## src/rtl/fifo_drain_pkg.sv

```systemverilog
// Shared defaults and FSM state type for the fifo_drain read controller.
package fifo_drain_pkg;

   localparam int DEF_DW        = 8;
   localparam int DEF_AW        = 4;
   localparam int DEF_BURST_LEN = 4;

   typedef enum logic {
      IDLE  = 1'b0,
      BURST = 1'b1
   } state_t;

endpackage

```

## src/rtl/fifo_drain_skid.sv

```systemverilog
// Two-entry in-order output buffer: tail write, head pop, registered head data.
module fifo_drain_skid
   import fifo_drain_pkg::*;
#(
   parameter int DW = DEF_DW
) (
   input  logic          clk,
   input  logic          rst_n,
   input  logic          i_wr,
   input  logic [DW-1:0] i_wdata,
   input  logic          i_pop,
   output logic [DW-1:0] o_head,
   output logic [1:0]    o_occ
);

   logic [DW-1:0] r_mem0;
   logic [DW-1:0] r_mem1;
   logic [1:0]    r_occ;

   // r_mem0 is always the head; a pop shifts r_mem1 forward.
   always_ff @(posedge clk) begin
      if (!rst_n) begin
         r_mem0 <= '0;
         r_mem1 <= '0;
         r_occ  <= 2'd0;
      end else begin
         case ({i_wr, i_pop})
            2'b11: begin
               if (r_occ == 2'd1) begin
                  r_mem0 <= i_wdata;
               end else begin
                  r_mem0 <= r_mem1;
                  r_mem1 <= i_wdata;
               end
            end
            2'b01: begin
               r_mem0 <= r_mem1;
               r_occ  <= r_occ - 2'd1;
            end
            2'b10: begin
               if (r_occ == 2'd0) begin
                  r_mem0 <= i_wdata;
               end else begin
                  r_mem1 <= i_wdata;
               end
               r_occ <= r_occ + 2'd1;
            end
            default: ;
         endcase
      end
   end

   assign o_head = r_mem0;
   assign o_occ  = r_occ;

endmodule

```

## src/rtl/fifo_drain.sv

```systemverilog
// Drains an upstream FIFO (1-cycle read latency) into a valid/ready stream.
// Define FIFO_DRAIN_BURST_EN to read only in bursts of BURST_LEN words.
module fifo_drain
   import fifo_drain_pkg::*;
#(
   parameter int DW        = DEF_DW,
   parameter int AW        = DEF_AW,
   parameter int BURST_LEN = DEF_BURST_LEN
) (
   input  logic          clk,
   input  logic          rst_n,
   input  logic          en,
   input  logic [AW:0]   fifo_use,
   output logic          fifo_rd,
   input  logic [DW-1:0] fifo_data,
   output logic          out_valid,
   input  logic          out_ready,
   output logic [DW-1:0] out_data,
   output logic [15:0]   out_cnt,
   output state_t        dbg_state
);

   // Handshake: a word transfers on a rising edge where out_valid && out_ready;
   // out_valid never waits on out_ready and out_data holds until the transfer.
   logic        r_inflight;
   logic [15:0] r_cnt;
   logic [1:0]  w_occ;
   logic [2:0]  w_level;
   logic        w_pop;
   logic        w_rd_ok;
   logic        w_rd;

   assign out_valid = (w_occ != 2'd0);
   assign w_pop     = out_valid & out_ready;
   // Words owned after this edge if no read is issued; a read needs a free slot.
   assign w_level   = 3'(w_occ) + 3'(r_inflight) - 3'(w_pop);
   assign w_rd_ok   = rst_n & en & (fifo_use != '0) & (w_level < 3'd2);

`ifdef FIFO_DRAIN_BURST_EN
   localparam int          CW        = $clog2(BURST_LEN + 1);
   localparam logic [AW:0] BURST_USE = (AW+1)'(BURST_LEN);

   state_t          r_state;
   logic [CW-1:0]   r_burst;

   assign w_rd = w_rd_ok & (r_state == BURST);

   always_ff @(posedge clk) begin
      if (!rst_n) begin
         r_state <= IDLE;
         r_burst <= '0;
      end else begin
         case (r_state)
            IDLE: begin
               if (en && (fifo_use >= BURST_USE)) begin
                  r_state <= BURST;
                  r_burst <= CW'(BURST_LEN);
               end
            end
            BURST: begin
               if (w_rd) begin
                  r_burst <= r_burst - CW'(1);
                  if (r_burst == CW'(1)) begin
                     r_state <= IDLE;
                  end
               end
            end
            default: r_state <= IDLE;
         endcase
      end
   end

   assign dbg_state = r_state;
`else
   assign w_rd      = w_rd_ok;
   assign dbg_state = IDLE;
`endif

   always_ff @(posedge clk) begin
      if (!rst_n) begin
         r_inflight <= 1'b0;
         r_cnt      <= 16'd0;
      end else begin
         r_inflight <= w_rd;
         r_cnt      <= r_cnt + 16'(w_pop);
      end
   end

   fifo_drain_skid #(
      .DW (DW)
   ) u_skid (
      .clk     (clk),
      .rst_n   (rst_n),
      .i_wr    (r_inflight),
      .i_wdata (fifo_data),
      .i_pop   (w_pop),
      .o_head  (out_data),
      .o_occ   (w_occ)
   );

   assign fifo_rd = w_rd;
   assign out_cnt = r_cnt;

endmodule

```

## config.mk

```make
export PLATFORM = asap7
export DESIGN_NAME = fifo_drain
export DESIGN_NICKNAME = d
export VERILOG_FILES = /design/src/rtl/fifo_drain_pkg.sv /design/src/rtl/fifo_drain_skid.sv /design/src/rtl/fifo_drain.sv
export SDC_FILE = /design/constraint.sdc
export NUM_CORES = 1
export LEC_CHECK = 0
export BUFFER_PORTS_ARGS = -buffer_cell BUFx2_ASAP7_75t_R
export CORE_ASPECT_RATIO = 0.5
export CORE_MARGIN = 1
export CORE_UTILIZATION = 49
export CORNER = TC
export CTS_CLUSTER_DIAMETER = 8
export CTS_CLUSTER_SIZE = 24
export DETAILED_ROUTE_END_ITERATION = 8
export PLACE_DENSITY = 0.77
export SYNTH_ARGS = -nofsm -noshare
export SYNTH_HDL_FRONTEND = slang
export SYNTH_SLANG_ARGS = --single-unit
```

## constraint.sdc

```tcl
# times in ps, capacitances in fF
create_clock -name clk -period 207 [get_ports clk]
set_input_delay 10.35 -clock clk [delete_from_list [all_inputs] [get_ports clk]]
set_output_delay 10.35 -clock clk [all_outputs]
set_load 10 [all_outputs]
```

---- Word-level counts from Yosys, hierarchy flattened ----
Cells that the tools add are included.
storage, ports and cells
  register bits ........................... 35
  bits of input ports ..................... 17
  word-level logic and storage cells ...... 37
cells by class
  add/subtract/negate cells ............... 5
  order comparisons ....................... 1
  equal/unequal tests ..................... 7
  multiplexer cells ....................... 7
  bitwise operators ....................... 4
  reductions and logical operators ........ 8
operators by type and width
  operator             count
  $mux 8               4
  $pmux 8 s3           1
  $add 16x1->16        1
  $pmux 8 s2           1
  $reduce_bool 2->1    3
  $reduce_bool 5->1    1
  $and 1x1->1          4
  $eq 2x1->1 const B   2
  $eq 2x2->1 const B   2
  $ne 2x2->1 const B   2
  $pmux 2 s2           1
  $add 2x1->3          1
  $lt 3x2->1 const B   1
  $reduce_and 3->1     1
  $reduce_bool 3->1    1
  $sub 3x1->3          1
  $add 2x1->2 const B  1
  $logic_not 2->1      1
  $ne 2x1->1 const B   1
  $reduce_and 2->1     1
  $sub 2x1->2 const B  1

---- Longest topological paths before layout ----
  word-level depth ........................ 5
  gate-level depth with buffers ........... 6
  depth with buffers taken out ............ 5

---- Modules after synthesis ----
Synthesis repeated with hierarchy kept, for this count alone.
second synthesis, totals
  cell total of the unflattened synthesis .. 200
  area, all modules ....................... 25.107 sq um
modules (own cells, without submodules)
  module           instances  cells each  area each (sq um)  seq. area each (sq um)
  fifo_drain       1          109         13.195             4.957
  fifo_drain_skid  1          91          11.912             5.249

---- Worst setup path after synthesis ----
No wires, ideal clock.
  path kind ............................... reg2reg
  from .................................... register u_skid.r_occ[0] (netlist: u_skid.o_occ[0])
  to ...................................... register r_cnt[15] (netlist: out_cnt[15])
  library setup time ...................... 17.9 ps
  data arrival time ....................... 238.4 ps
  data required time ...................... 189.1 ps
  setup slack ............................. -49.3 ps
  stages on the path, launching flop included .. 7
  cell sequence ........................... DFFHQNx1 > AND2x4 > INVx3 > AND4x1 > BUFx3 > AND5x1 > OA21x2
between the ends
  word-level cells in the longest chain between the ends .. 3
RTL lines
  item                      line                   RTL
  start: declaration        fifo_drain_skid.sv:18  logic [1:0] r_occ;
  start signal: assignment  fifo_drain_skid.sv:38  r_occ <= r_occ - 2'd1;
  start signal: assignment  fifo_drain_skid.sv:46  r_occ <= r_occ + 2'd1;
  $reduce_bool 2->1         fifo_drain.sv:33       assign out_valid = (w_occ != 2'd0);
  net out_valid             fifo_drain.sv:16       output logic out_valid,
  $and 1x1->1               fifo_drain.sv:34       assign w_pop = out_valid & out_ready;
  $add 16x1->16             fifo_drain.sv:85       r_cnt <= r_cnt + 16'(w_pop);
  end signal: assignment    fifo_drain.sv:85
  end: declaration          fifo_drain.sv:26       logic [15:0] r_cnt;
The timed path passes the listed nets, and every way through them passes these cells.
A chain may end at the register's enable or synchronous reset.

---- Final worst setup path ----
  from .................................... register r_inflight
  to ...................................... output fifo_rd
between the ends
  word-level cells in the longest chain between the ends .. 4
RTL lines
  item                      line              RTL
  start: declaration        fifo_drain.sv:25  logic r_inflight;
  start signal: assignment  fifo_drain.sv:84  r_inflight <= w_rd;
  $add 2x1->3               fifo_drain.sv:36  assign w_level = 3'(w_occ) + 3'(r_inflight) - 3'(w_pop);
  $sub 3x1->3               fifo_drain.sv:36
  $lt 3x2->1                fifo_drain.sv:37  assign w_rd_ok = rst_n & en & (fifo_use != '0) & (w_level < 3'd2);
  $and 1x1->1               fifo_drain.sv:37
  end: declaration          fifo_drain.sv:14  output logic fifo_rd,
Every way passes these cells.

==> flow_summary.json <==
{
  "dr_total_vias": 2105,
  "grt.overflow.total": 0,
  "endpoint_kind": "output pin",
  "htreeDepth": 2,
  "yosys_warnings": 1,
  "worstHoldPathType": "in -> reg",
  "preCtsSetupSlack_ps": -21.91,
  "crit_type": "reg -> out",
  "hold_start": "rst_n",
  "rr_startpoint": "out_cnt[2]",
  "nets": 307,
  "maxCapViolCount": 0,
  "initial_core_util_pct": 51.14,
  "setup_viol": 33,
  "netlist.area_leader.share_pct": 41.10,
  "clock_skew_ps": 5.969,
  "die_w_um": 12.07,
  "drtIter0Drc": 53,
  "r2r_cells": 6,
  "drt-total-wl_um": 525,
  "crit_arrival_ps": 250,
  "postLayoutCellArea_sq_um": 34.96,
  "rrSetupSlack_ps": -28,
  "seq_area_frac_synth_pct": 41.10,
  "fin_util_pct": 72.01,
  "core_area_sq_um": 48.55,
  "drive_gt1_share_pct": 57.04,
  "dieArea_sq_um": 84.88,
  "post-route-min-period_ps": 260.7,
  "cts_tree": "built",
  "clock_latency_ps": 55,
  "routedWlPerCell_um": 1.606,
  "numCtsBuffers": 5,
  "p_leak_nw": 38.74,
  "antenna_left": 0,
  "ios": 44,
  "use_m2_pct": 16.39,
  "violations": "negative setup slack",
  "grt_use_total_pct": 7.748,
  "grt_setup_unrepaired": "true",
  "ir_worst_vdd_v": 0.006375,
  "worst_slack_ps": -53.74,
  "cp-start-kind": "register",
  "holdPathStages": 3,
  "grtUsagem4_pct": 2.765,
  "power_density_nw_per_um2": 14000,
  "ys_async_sr_fraction_pct": 0,
  "max-slew-margin-rel_pct": 82.43,
  "gr-usage-m3_pct": 16.10,
  "port_buffers": 42,
  "ys.flop_type": "DFFHQNx1",
  "vias_per_cell": 6.437,
  "synth_area_leaders": "DFFHQNx1, NAND2x1, INVx1",
  "dr.pass1.iters": 3,
  "row_count": 18,
  "holdWs_ps": 4.105,
  "worst_pin_slew_ps": 56.23,
  "hpwl_um": 353,
  "ys_top_cells_by_count": "DFFHQNx1, INVx1, NAND2x1",
  "grt_max_degree": 17,
  "maxSlewViolCount": 0,
  "place_area_sq_um": 30.56,
  "required_ps": 197,
  "drc_errors": 0,
  "ys_ff_latch": 35,
  "areaGrowthSynthToFinish_pct": 40.81,
  "clk_pin_slew_ps": 41,
  "crit_start": "r_inflight",
  "status": "complete, but fails checks",
  "finalHoldViolCount": 0,
  "post-route-period-util_pct": 126.0,
  "cts.path.max_buffers": 2,
  "cts_sinks": 35,
  "synth.most_common_cell": "DFFHQNx1",
  "syn_area_sq_um": 24.83,
  "synth_top_cell_by_area": "DFFHQNx1",
  "synth_nets": 211,
  "grt_pass1_vias": 2010,
  "avgSynthCellArea_sq_um": 0.1280,
  "busiest_layer": "M2",
  "synth_cell_types": 30,
  "timing.fmax_ghz": 3.835,
  "syn_inst": 194,
  "grt_pass1_wl_um": 866,
  "place_congestion": 0.5059,
  "cp_max_fo": 4,
  "cts-root-buf": "BUFx2",
  "antenna_cells": 0,
  "fp.dieH_um": 7.034
}
==> cells in the final DEF (no fill, tap or decap), drive strengths merged <==
master  instances
OR2            11
NOR3            3
OAI21           3
AO21            9
OR4             6
DFFHQN         35
AND2            9
OR3            11
XNOR2           5
OA21            7
INV            30
AND5            4
NAND2          17
AO32            8
NOR2            5
AO22            1
OA31            1
OR5             1
BUF           103
AND4            3
AO31            1
TIELO           1
OA211           9
AND3            8
==> cell type report <==
| type | instances | area, sq um |
|---|---|---|
| tap | 36 | 1.050 |
| timing repair buffer | 97 | 8.675 |
| fill | 245 | 13.59 |
| multi-input combinational | 122 | 12.85 |
| clock inverter | 2 | 0.1750 |
| sequential | 35 | 10.22 |
| inverter | 28 | 1.385 |
| clock buffer | 6 | 0.5686 |
| tie | 1 | 0.04374 |
==> worst paths after layout <==
path	endpoint
hold / removal	out_cnt[3]
hold reg to reg	u_skid.o_head[3]
setup / recovery	fifo_rd
setup reg to reg	out_cnt[9]
==> sequential cells by signal (all words and copies together), names as in the netlist <==
register,count
out_cnt,16
u_skid.o_head,8
u_skid.r_mem1,8
u_skid.o_occ,2
r_inflight,1
==> timing repair <==
item,CTS,global route
pin swaps,10,9
gates cloned,2,1
resized for setup,20,22
hold endpoints to repair,24,4
setup buffers,9,3
endpoints found under the setup margin,37,44
hold buffers,15,4
==> kinds of logic (layout without fill, tap and decap cells) <==
logic type	Yosys count	in the layout	synth area share, %
DFF	35	35	41.10
xor gates and xnor gates	5	5	3.230
buffers and inverters	37	133	8.103
AOI/OAI and AO/OA	38	39	17.56
other	1	1	0.1762
and+or+nand+nor	78	78	29.83
==> critical path: stages (launching register included) <==
cell and delay (ps):
DFFHQNx1 69, BUFx3 25, AO21x1 18, AO22x2 25, AND4x2 36, BUFx6f 24
==> report_power, final <==
part           total (mW)  internal (mW)  switching [mW]
Clock               0.126         0.0500          0.0764
Combinational       0.143         0.0678          0.0755
Sequential          0.220          0.215         0.00496
Total               0.489          0.332           0.157
==> layer usage <==
metal / vias up / wire [um]
M7: - / 0
M6: 0 / 0
M5: 0 / 19
M4: 32 / 41
M3: 116 / 261
M2: 1100 / 202
M1: 857 / -
==> per-stage QoR <==
stage / TNS, ps / std cells / power, mW
finish: -683.8 / 327 / 0.4894
global route: -828.0 / 327 / 0.5024
CTS: -673.1 / 320 / 0.4790
detailed placement: -432.3 / 286 / 0.3460
global placement: -368.4 / 286 / 0.3444
floorplan: -452.3 / 194 / 0.3190
(Power assumes the default switching activity.)
